<file path="src/rtl/seq_prim_pkg.sv">
// Shared types and constants for the storage-primitive bank.
// Holds the JK command encoding and the reset value of every stored bit.
package seq_prim_pkg;

  typedef enum logic [1:0] {
    JK_HOLD = 2'b00,
    JK_CLR  = 2'b01,
    JK_SET  = 2'b10,
    JK_TOG  = 2'b11
  } jk_cmd_t;

  localparam logic Q_RESET_VAL = 1'b0;

endpackage

</file>
<file path="src/rtl/jk_cell.sv">
// Single-bit JK flip-flop, rising-edge clock, async active-high reset.
module jk_cell
  import seq_prim_pkg::*;
(
  input  logic clock,
  input  logic reset,
  input  logic j_i,
  input  logic k_i,
  output logic q_o
);

  jk_cmd_t cmd;
  logic    state_q;
  logic    state_d;

  assign cmd = jk_cmd_t'({j_i, k_i});

  always_comb begin
    state_d = state_q;
    unique case (cmd)
      JK_HOLD: state_d = state_q;
      JK_CLR:  state_d = 1'b0;
      JK_SET:  state_d = 1'b1;
      JK_TOG:  state_d = ~state_q;
      default: state_d = state_q;
    endcase
  end

  always_ff @(posedge clock or posedge reset) begin
    if (reset) begin
      state_q <= Q_RESET_VAL;
    end else begin
      state_q <= state_d;
    end
  end

  assign q_o = state_q;

endmodule

</file>
<file path="src/rtl/seq_primitives_bank.sv">
// SR latch, gated D latch and JK flip-flop bank, WIDTH independent lanes.
// Define SEQ_PRIM_SR_GATE_EN to add the sr_en gate on the SR latch.
module seq_primitives_bank
  import seq_prim_pkg::*;
#(
  parameter int WIDTH = 1
) (
  input  logic             clock,
  input  logic             reset,
`ifdef SEQ_PRIM_SR_GATE_EN
  input  logic             sr_en,
`endif
  input  logic [WIDTH-1:0] sr_set,
  input  logic [WIDTH-1:0] sr_reset,
  output logic [WIDTH-1:0] sr_q,
  output logic [WIDTH-1:0] sr_qnot,
  output logic [WIDTH-1:0] sr_invalid,
  input  logic             d_en,
  input  logic [WIDTH-1:0] d,
  output logic [WIDTH-1:0] d_q,
  output logic [WIDTH-1:0] d_qnot,
  input  logic [WIDTH-1:0] j,
  input  logic [WIDTH-1:0] k,
  output logic [WIDTH-1:0] jk_q,
  output logic [WIDTH-1:0] jk_qnot
);

  logic [WIDTH-1:0] sr_gate;
  logic [WIDTH-1:0] sr_act;
  logic [WIDTH-1:0] sr_both;

`ifdef SEQ_PRIM_SR_GATE_EN
  assign sr_gate = {WIDTH{sr_en}};
`else
  assign sr_gate = {WIDTH{1'b1}};
`endif

  assign sr_act  = (sr_set | sr_reset) & sr_gate;
  assign sr_both = sr_set & sr_reset & sr_gate;

  // Reset masks the forbidden flag so every qnot reads 1 during reset.
  assign sr_invalid = sr_both & {WIDTH{~reset}};
  assign sr_qnot    = ~sr_q & ~sr_invalid;
  assign d_qnot     = ~d_q;
  assign jk_qnot    = ~jk_q;

  for (genvar i = 0; i < WIDTH; i++) begin : g_lane
    logic sr_l;
    logic d_l;

    // Both requests high stores 0, so release from 11 is deterministic.
    always_latch begin
      if (reset) begin
        sr_l <= Q_RESET_VAL;
      end else if (sr_act[i]) begin
        sr_l <= sr_set[i] & ~sr_reset[i];
      end
    end

    always_latch begin
      if (reset) begin
        d_l <= Q_RESET_VAL;
      end else if (d_en) begin
        d_l <= d[i];
      end
    end

    assign sr_q[i] = sr_l;
    assign d_q[i]  = d_l;

    jk_cell u_jk (
      .clock (clock),
      .reset (reset),
      .j_i   (j[i]),
      .k_i   (k[i]),
      .q_o   (jk_q[i])
    );
  end

endmodule

</file>
<file path="config.mk">
export PLATFORM = asap7
export DESIGN_NAME = seq_primitives_bank
export DESIGN_NICKNAME = d
export VERILOG_FILES = /design/src/rtl/seq_prim_pkg.sv /design/src/rtl/jk_cell.sv /design/src/rtl/seq_primitives_bank.sv
export SDC_FILE = /design/constraint.sdc
export NUM_CORES = 1
export LEC_CHECK = 0
export BUFFER_PORTS_ARGS = -buffer_cell BUFx4_ASAP7_75t_R
export CAP_MARGIN = 20
export CORE_AREA = 1 1 5.1 5.3
export CORNER = BC
export CTS_CLUSTER_SIZE = 24
export DETAILED_ROUTE_END_ITERATION = 8
export DIE_AREA = 0 0 6.1 6.3
export PLACE_DENSITY = 0.42
export SETUP_SLACK_MARGIN = 10.0
export SLEW_MARGIN = 0
export SYNTH_ARGS = -nofsm -noshare
export SYNTH_HDL_FRONTEND = slang
export SYNTH_SLANG_ARGS = --single-unit
</file>
<file path="constraint.sdc">
# times in ps, capacitances in fF
create_clock -name clock -period 120 [get_ports clock]
set_clock_uncertainty 20 [all_clocks]
set_input_delay 18 -clock clock [delete_from_list [all_inputs] [get_ports clock]]
set_output_delay 18 -clock clock [all_outputs]
set_load 2 [all_outputs]
</file>
==> results of run 1 <==
stage by stage:
step,hold WS [ps],area (um2),instances
floorplan,-16.4,2.01,16
global placement,15.1,4.58,63
detailed placement,15.3,4.58,63
CTS,6.21,4.90,64
global route,6.53,4.91,64
finish,5.93,4.91,64
cells by family (layout without fill, tap and decap cells):
logic type | count (synthesis) | count (layout) | share of synthesized area, %
other | 1 | 1 | 2.19
AOI/OAI and AO/OA | 1 | 1 | 5.11
DFF | 1 | 1 | 19.0
buffers and inverters | 4 | 22 | 10.9
and+or+nand+nor | 7 | 7 | 40.9
latches | 2 | 2 | 21.9
final timing paths:
check	from	endpoint	slack (ps)	depth (start not counted)
min in group clock	k	g_lane[0].u_jk.q_o	20	3
setup / recovery	reset	sr_qnot	8	5
hold / removal	reset	g_lane[0].u_jk.q_o	6	3
hold reg to reg	g_lane[0].u_jk.q_o	g_lane[0].u_jk.q_o	35	2
max in group asynchronous	reset	g_lane[0].u_jk.q_o	63	3
setup reg to reg	g_lane[0].u_jk.q_o	g_lane[0].u_jk.q_o	9	3
worst max-delay path, delay by kind of cell:
family                 cells  cell delay, ps
AND/OR/NAND/NOR            2              27
buffers and inverters      3              28
where the power goes:
part | total [mW] | internal (mW) | leakage, nW | switching, mW
Clock | 0 | 0 | 0 | 0
Sequential | 0.0177 | 0.0154 | 0.307 | 0.00222
Combinational | 0.0449 | 0.0294 | 2.75 | 0.0155
metal layers:
| layer | global-route usage, % | vias up | wire length (um) |
|---|---|---|---|
| M5 | 0 | 0 | 0 |
| M4 | 1.03 | 0 | 10 |
| M3 | 3.50 | 15 | 22 |
| M7 | 0 | - | 0 |
| M2 | 4.89 | 103 | 26 |
| M6 | 0 | 0 | 0 |
| M1 | - | 82 | - |
Yosys cell counts:
cell type / number
TIEHIx1: 1
OR3x1: 1
INVx4: 1
NAND2x1: 1
OA21x2: 1
INVx1: 3
OR2x4: 1
NOR2x2: 1
AND3x4: 1
AND2x2: 1
DHLx1: 2
AND3x1: 1
DFFASRHQNx1: 1
state kept, by name, indices dropped and copies added (netlist names):
signal and cells:
sr_q 1, g_lane.u_jk.q_o 1, d_q 1
layout make-up:
| class | instances | area [um2] |
|---|---|---|
| Tap cell | 30 | 0.875 |
| Multi-Input combinational cell | 8 | 0.919 |
| Fill cell | 83 | 11.5 |
| Inverter | 4 | 0.233 |
| Sequential cell | 3 | 0.816 |
| Timing Repair Buffer | 18 | 2.03 |
| Tie cell | 1 | 0.0437 |
what timing repair did:
action                                  4_1_cts  5_1_grt
resized for setup                             7        1
setup buffers                                 1        0
pin swaps                                     1        1
endpoints found under the setup margin        4        3
==> qor.txt, run 1 <==
Share of layout cells above drive strength 1 -> 73.5%
Synth top area cells -> DHLx1 22%, DFFASRHQNx1 19%, AND3x4 10%, NOR2x2 7.3%, INVx1 6.6%
Antenna-violating nets left -> 0
Vias in the first global route -> 206
Yosys reg bits -> 3
Crit path time final -> 112 ps
Setup tns final -> 0 ps
First-pass GRT wire length -> 100 um
Status -> finished clean
Register pins left without a clock -> 2
Residual DRC -> 0
Vias/cell -> 3.13
Pleak -> 3.05 nW
Syn Area/Cell -> 0.125 um2
Most frequent cells in the layout -> 9 x BUFx4, 4 x BUFx3, 3 x BUFx4f, 2 x INVx1, 2 x DHLx1
Reg clk slew, reported paths -> 0.1 ps
Grt ovf -> 0
Critical Path Slowest Stage Cell -> AND3x4
Total chip power -> 0.0626 mW
Endpoints left unconstrained -> 5
Data required time at the worst endpoint -> 82 ps
Hold Buf Count CTS -> 0
GPL Wtd Cong -> 0.507
Final HPWL from detailed placement -> 54.8 um
Layout area overhead -> 146%
Antenna Diode Count -> 0
CP Launch Type -> primary input
PortBufs -> 14
Wire length per cell -> 0.922 um
Slew HR -> 92.7%
CP max FO -> 2
DRT iter0 DRCs -> 0
Commonest non-fill, non-tap cell in the layout -> BUFx4
DR vias -> 200
Die W -> 6.10 um
DR pass1 iterations -> 1
Routed WL -> 59 um
Fmax -> 8.94 GHz
Yosys warns -> 1
Global-route usage over all layers -> 1.92%
Syn Inst Count -> 16
Worst EP arrival -> 74 ps
Final worst path period share -> 93.2%
Cell taking the most area after synthesis -> DHLx1
Core area -> 16.4 um2
Final Max Tran Viols -> 0
RSZ-0062 raised after global routing -> true
Kind of critical path -> primary input to primary output
Initial core utilization -> 12.2%
Syn_nets -> 24
Final Util -> 30.0%
PwrDens -> 12700 nW/um2
Maximum Capacitance Violations -> 0
Crit-path cells -> BUFx12f, INVx4, AND3x4, NOR2x2, BUFx6f
Max VDD drop -> 2.07 mV
Height of the die -> 6.30 um
Worst-Margin Slew -> 23.3 ps
Ports -> 15
Largest net degree at the start of global routing -> 4
Setup crit end kind -> primary output
Worst-skew pair later-pin latency -> 0.04 ps
Final setup vio count -> 0
Synthesized cell area -> 2.00 um2
Worst Hold Class -> primary input to asynchronous set/reset pin
Hold Vio Cnt, Final -> 0
Row count -> 15
Max incr delay on CP -> 19 ps
Die footprint -> 38.4 um2
Synth cell types -> 13
Nets -> 44
Synth top area share -> 21.9%
Pre-CTS setup slack -> -7.52 ps
Setup ws final -> 8.15 ps
No activity file was read; power rests on OpenSTA's default activity.
==> run 2, diff against run 1 <==
==> constraint.sdc (replaced) <==
# times in ps, capacitances in fF
create_clock -name clock -period 140 [get_ports clock]
set_clock_uncertainty 20 [all_clocks]
set_input_delay 21 -clock clock [delete_from_list [all_inputs] [get_ports clock]]
set_output_delay 21 -clock clock [all_outputs]
set_load 2 [all_outputs]
==> run 2 against run 1 <==
  * Flip-flop and latch count stayed put
  * Sequential power is 17% lower
  * Global-route usage is 0.055 points lower
  * Power is 21% lower
  * Core utilization is 2.3 points lower
  * Worst hold slack better by 16 ps
  * Combinational power is 22% lower
  * Routed wire length is 3.4% lower
  * Critical path depth is 1 lower
  * Register-to-register slack better by 20 ps
  * Critical endpoint unchanged
  * Largest cell class unchanged
==> qor.txt, run 2 (synthesis results as in run 1) <==
Setup crit end kind -> primary output
Most frequent cells in the layout -> 12 x BUFx4, 3 x INVx1, 2 x DHLx1, 2 x BUFx3
Share of layout cells above drive strength 1 -> 68.8%
Vias/cell -> 2.94
First-pass GRT wire length -> 92 um
Layout area overhead -> 127%
Final Util -> 27.6%
Filler cells -> 86
Initial core utilization -> 12.2%
Data required time at the worst endpoint -> 99 ps
Highest routed layer -> M4
Worst-Margin Slew -> 21.2 ps
WP buf/inv -> 2
Setup tns final -> 0 ps
Commonest non-fill, non-tap cell in the layout -> BUFx4
DR pass1 iterations -> 2
Final worst path period share -> 86.9%
Final Max Tran Viols -> 0
Grt ovf -> 0
Setup crit start -> sr_reset
Pre-CTS setup slack -> 4.89 ps
Antenna Diode Count -> 0
Area occupied by multi-input gates -> 0.919 um2
Crit-path cells -> BUFx4, AND3x4, NOR2x2, BUFx6f
Maximum Capacitance Violations -> 0
Top delay family on crit path -> buffers and inverters
Row count -> 15
Global-route usage over all layers -> 1.87%
Register pins left without a clock -> 2
Routed WL -> 57 um
CP Launch Type -> primary input
Fmax -> 8.22 GHz
Max VDD drop -> 2.23 mV
Reg area -> 0.816 um2
Vias in the first global route -> 185
Total chip power -> 0.0495 mW
Max incr delay on CP -> 22 ps
Nets -> 42
Final setup vio count -> 0
PortBufs -> 14
RSZ-0062 raised after global routing -> false
Wire length per cell -> 0.919 um
PwrDens -> 10900 nW/um2
Hold Buf Count CTS -> 0
Status -> finished clean
Worst R2R Setup Slack -> 28 ps
Setup ws final -> 18.4 ps
Int Pwr -> 0.0352 mW
Ports -> 15
CP max FO -> 3
Final HPWL from detailed placement -> 51.7 um
Worst-skew pair later-pin latency -> 0.04 ps
Reg clk slew, reported paths -> 0.1 ps
Antenna-violating nets left -> 0
M4 WL -> 11 um
Kind of critical path -> primary input to primary output
Height of the die -> 6.30 um
Share of power burned in registers -> 29.7%
Largest net degree at the start of global routing -> 4
Clk pwr share -> 0%
M3 Routed Length -> 21 um
Die W -> 6.10 um
Die footprint -> 38.4 um2
Endpoints left unconstrained -> 5
Combinational power share -> 70.3%
DRT iter0 DRCs -> 6
Hold Vio Cnt, Final -> 0
Residual DRC -> 0
P_sw -> 0.0143 mW
Slew HR -> 93.4%
Core area -> 16.4 um2
M2 WL -> 24 um
Worst Hold Class -> primary input to asynchronous set/reset pin
Worst flop-to-flop path startpoint -> g_lane[0].u_jk.q_o
Crit path time final -> 122 ps
Critical Path Slowest Stage Cell -> AND3x4
Pleak -> 2.70 nW
Worst EP arrival -> 81 ps
Sw frac -> 28.9%
DR vias -> 182
GPL Wtd Cong -> 0.478
## run 2: what timing repair did
item | 4_1_cts | 5_1_grt
resized for setup | 1 | 2
setup endpoints to repair | 1 | 1
setup buffers | 1 | 1
## run 2: path summary, 6_finish.rpt
check,endpoint,cells past startpoint
max,sr_qnot,4
min,g_lane[0].u_jk.q_o,4
max reg2reg,g_lane[0].u_jk.q_o,3
min reg2reg,g_lane[0].u_jk.q_o,2
max in group asynchronous,g_lane[0].u_jk.q_o,4
min in group clock,g_lane[0].u_jk.q_o,3
## run 2: layout make-up
| cell class | instances | share of cell area (%) |
|---|---|---|
| Timing Repair Buffer | 16 | 36.7 |
| Multi-Input combinational cell | 8 | 20.3 |
| Tap cell | 30 | 19.3 |
| Sequential cell | 3 | 18.0 |
| Inverter | 4 | 4.82 |
| Tie cell | 1 | 0.965 |
## run 2: worst reg2reg max path, stage by stage (launching register included)
cell         delay (ps)
DFFASRHQNx1          39
INVx1                13
NAND2x1              10
OA21x2               16
## run 2: through the flow
stage	instances	area, um2	hold slack [ps]
3_3_place_gp	60	4.30	6.56
3_5_place_dp	60	4.30	7.11
4_1_cts	61	4.40	18.1
5_1_grt	62	4.53	23.1
2_1_floorplan	16	2.00	-13.4
6_report	62	4.53	22.2
## run 2: power by group through the flow
| stage | Clock [mW] | Combinational (mW) | Sequential (mW) |
|---|---|---|---|
| 2_1_floorplan | 0 | 0.0118 | 0.0159 |
| 3_3_place_gp | 0 | 0.0323 | 0.0148 |
| 3_5_place_dp | 0 | 0.0325 | 0.0147 |
| 4_1_cts | 0 | 0.0336 | 0.0147 |
| 5_1_grt | 0 | 0.0361 | 0.0148 |
| 6_report | 0 | 0.0348 | 0.0147 |
## run 2: routing by layer
metal | vias up | track usage, %
M7 | - | 0
M6 | 0 | 0
M5 | 0 | 0
M4 | 0 | 1.26
M3 | 19 | 3.34
M2 | 85 | 4.62
M1 | 78 | -
==> run 3, diff against run 2 <==
--- a/config.mk
+++ b/config.mk
@@ -5,14 +5,16 @@
 export SDC_FILE = /design/constraint.sdc
 export NUM_CORES = 1
 export LEC_CHECK = 0
+export ABC_AREA = 1
 export BUFFER_PORTS_ARGS = -buffer_cell BUFx4_ASAP7_75t_R
 export CAP_MARGIN = 20
 export CORE_AREA = 1 1 5.1 5.3
 export CORNER = BC
+export CTS_CLUSTER_DIAMETER = 25
 export CTS_CLUSTER_SIZE = 24
 export DETAILED_ROUTE_END_ITERATION = 8
 export DIE_AREA = 0 0 6.1 6.3
-export PLACE_DENSITY = 0.42
+export PLACE_DENSITY = 0.44
 export SETUP_SLACK_MARGIN = 10.0
 export SLEW_MARGIN = 0
 export SYNTH_ARGS = -nofsm -noshare
==> run 3 against run 2 <==
  * Cell area increased by 0.64%
  * Combinational power down 5.7%
  * Power shrank 2.0%
  * Synthesized cell count increased by 6.3%
  * Largest power group unchanged
  * Global-route usage fell by 0.25 points
  * Maximum frequency is 3.5% lower
  * Routed wire length decreased by 11%
  * Sequential power rose by 7%
  * Highest routed layer is now M5
  * Worst setup slack got worse by 4.4 ps
  * Core utilization is 0.18 points higher
  * Cell count down 1.6%
==> qor.txt, run 3 <==
Pleak -> 2.68 nW
Vias/cell -> 2.97
Core area -> 16.4 um2
Cell taking the most area after synthesis -> DHLx1
Crit path time final -> 126 ps
DR vias -> 181
CTS resizes -> 0
Hold Vio Cnt, Final -> 0
Worst-Margin Slew -> 34.2 ps
Yosys reg bits -> 3
Setup crit end kind -> primary output
Slew HR -> 89.3%
Wire length per cell -> 0.836 um
Ports -> 15
Routing usage on M4 -> 1.61%
Kind of critical path -> primary input to primary output
GPL Wtd Cong -> 0.489
CP Launch Type -> primary input
RSZ-0062 raised after global routing -> false
CP endpoint -> sr_invalid
Fmax -> 7.93 GHz
Syn Inst Count -> 17
Syn_nets -> 25
Die W -> 6.10 um
Global-route usage over all layers -> 1.62%
Worst-skew pair later-pin latency -> 0.04 ps
PortBufs -> 14
Critical path depth in cells -> 4
Vias in the first global route -> 200
Most Frequent Cell on Critical Path -> BUFx4
First-pass GRT wire length -> 80 um
Max VDD drop -> 1.49 mV
Initial core utilization -> 13.8%
Most instantiated cells after synthesis -> 3 x INVx1, 2 x AND3x4, 2 x DHLx1
Final setup vio count -> 0
Most frequent cell after synthesis -> INVx1
Worst EP arrival -> 85 ps
Commonest non-fill, non-tap cell in the layout -> BUFx4
Reg2Reg Capture Point -> g_lane[0].u_jk.q_o
Final HPWL from detailed placement -> 52.2 um
CP max FO -> 5
Layout area overhead -> 102%
Most frequent cells in the layout -> 14 x BUFx4, 3 x INVx1, 2 x AND3x4, 2 x DHLx1
PwrDens -> 10600 nW/um2
Async set-reset flop share out of synthesis -> 33.3%
Postcts setup bufs -> 0
Setup crit start -> reset
Synth cell types -> 13
Syn Area/Cell -> 0.133 um2
M3 usage -> 3.09%
Data required time at the worst endpoint -> 99 ps
Endpoints left unconstrained -> 5
Synthesized cell area -> 2.26 um2
Worst Hold Class -> primary input to asynchronous set/reset pin
Height of the die -> 6.30 um
Worst r2r path cells -> 2
Row count -> 15
Synth top area share -> 19.4%
Setup tns final -> 0 ps
Top delay family on crit path -> buffers and inverters
Reg clk slew, reported paths -> 0.1 ps
Share of layout cells above drive strength 1 -> 64.5%
Nets -> 41
Die footprint -> 38.4 um2
Residual DRC -> 0
DRT iter0 DRCs -> 1
Hold WS -> 7.73 ps
Routed WL -> 51 um
Worst flop-to-flop path startpoint -> g_lane[0].u_jk.q_o
DR pass1 iterations -> 2
Antenna Diode Count -> 0
Register pins left without a clock -> 2
Critical Path Slowest Stage Cell -> BUFx4
Filler cells -> 88
Maximum Capacitance Violations -> 0
Status -> finished clean
Worst R2R Setup Slack -> 38 ps
WP buf/inv -> 3
Most crowded layer after global routing -> M3
Largest net degree at the start of global routing -> 6
Antenna-violating nets left -> 0
Grt ovf -> 0
Final worst path period share -> 90.0%
Synth top area cells -> DHLx1 19%, AND3x4 18%, DFFASRHQNx1 17%, AND2x4 6.5%, INVx1 5.8%
Final Max Tran Viols -> 0
Routing usage on M2 -> 2.66%
Hold Buf Count CTS -> 0
Yosys warns -> 1
Crit-path cells -> BUFx4, INVx5, AND3x4, BUFx4
Max incr delay on CP -> 19 ps
Main synth FF type -> DHLx1
==> run 3: cell count changes after synthesis <==
cell     delta
AND2x4      +1
AND3x4      +1
NOR2x2      -1
OA21x2      -1
INVx4       -1
AOI21x1     +1
OAI21x1     +1
AND3x1      -1
INVx5       +1
==> run 3: how the worst min path moves through the flow <==
stage,startpoint,endpoint,cells after the start
6_report,reset,g_lane[0].u_jk.q_o,2
4_1_cts,reset,g_lane[0].u_jk.q_o,2
3_3_place_gp,reset,g_lane[0].u_jk.q_o,2
3_5_place_dp,reset,g_lane[0].u_jk.q_o,2
5_1_grt,reset,g_lane[0].u_jk.q_o,2
2_1_floorplan,reset,g_lane[0].u_jk.q_o,1
==> run 3: per-layer routing <==
layer / wire, um / vias up
M6: 0 / 0
M4: 12 / 3
M5: 4 / 0
M2: 16 / 85
M1: - / 78
M7: 0 / -
M3: 18 / 15
==> run 3: worst register-to-register path: cells and delay by family, from the launching register on <==
kind             cells  stage delay, ps
AO/OA/AOI/OAI        1               7
AND/OR/NAND/NOR      1              12
flip-flops           1              48
==> run 3: cell families after synthesis <==
family | Yosys count | share of synthesized area (%)
and+or+nand+nor | 7 | 41.3
other | 1 | 1.94
buffers and inverters | 4 | 10.3
DFF | 1 | 16.8
AOI/OAI and AO/OA | 2 | 10.3
latches | 2 | 19.4
==> run 3: through the flow <==
step	area, um2	setup slack [ps]	total power, mW	utilization (%)	std cells
2_1_floorplan	2.26	30.3	0.0286	-	17
3_3_place_gp	4.56	13.5	0.0485	27.8	61
3_5_place_dp	4.56	13.8	0.0491	27.8	61
4_1_cts	4.56	13.7	0.0491	27.8	61
5_1_grt	4.56	12.3	0.0501	27.8	61
6_report	4.56	13.9	0.0485	27.8	61
==> run 3: layout make-up <==
type                       instances  area [um2]  area share, %
sequential                         3       0.816           17.9
timing repair buffer              14        1.43           31.3
tie                                1      0.0437          0.958
multi-input combinational          9        1.17           25.6
inverter                           4       0.233           5.11
tap                               30       0.875           19.2
==> run 3: report_power, final <==
group / switching [mW] / leakage [nW] / internal [mW]
clock: 0 / 0 / 0
sequential: 0.00286 / 0.303 / 0.0128
combinational: 0.0123 / 2.38 / 0.0205
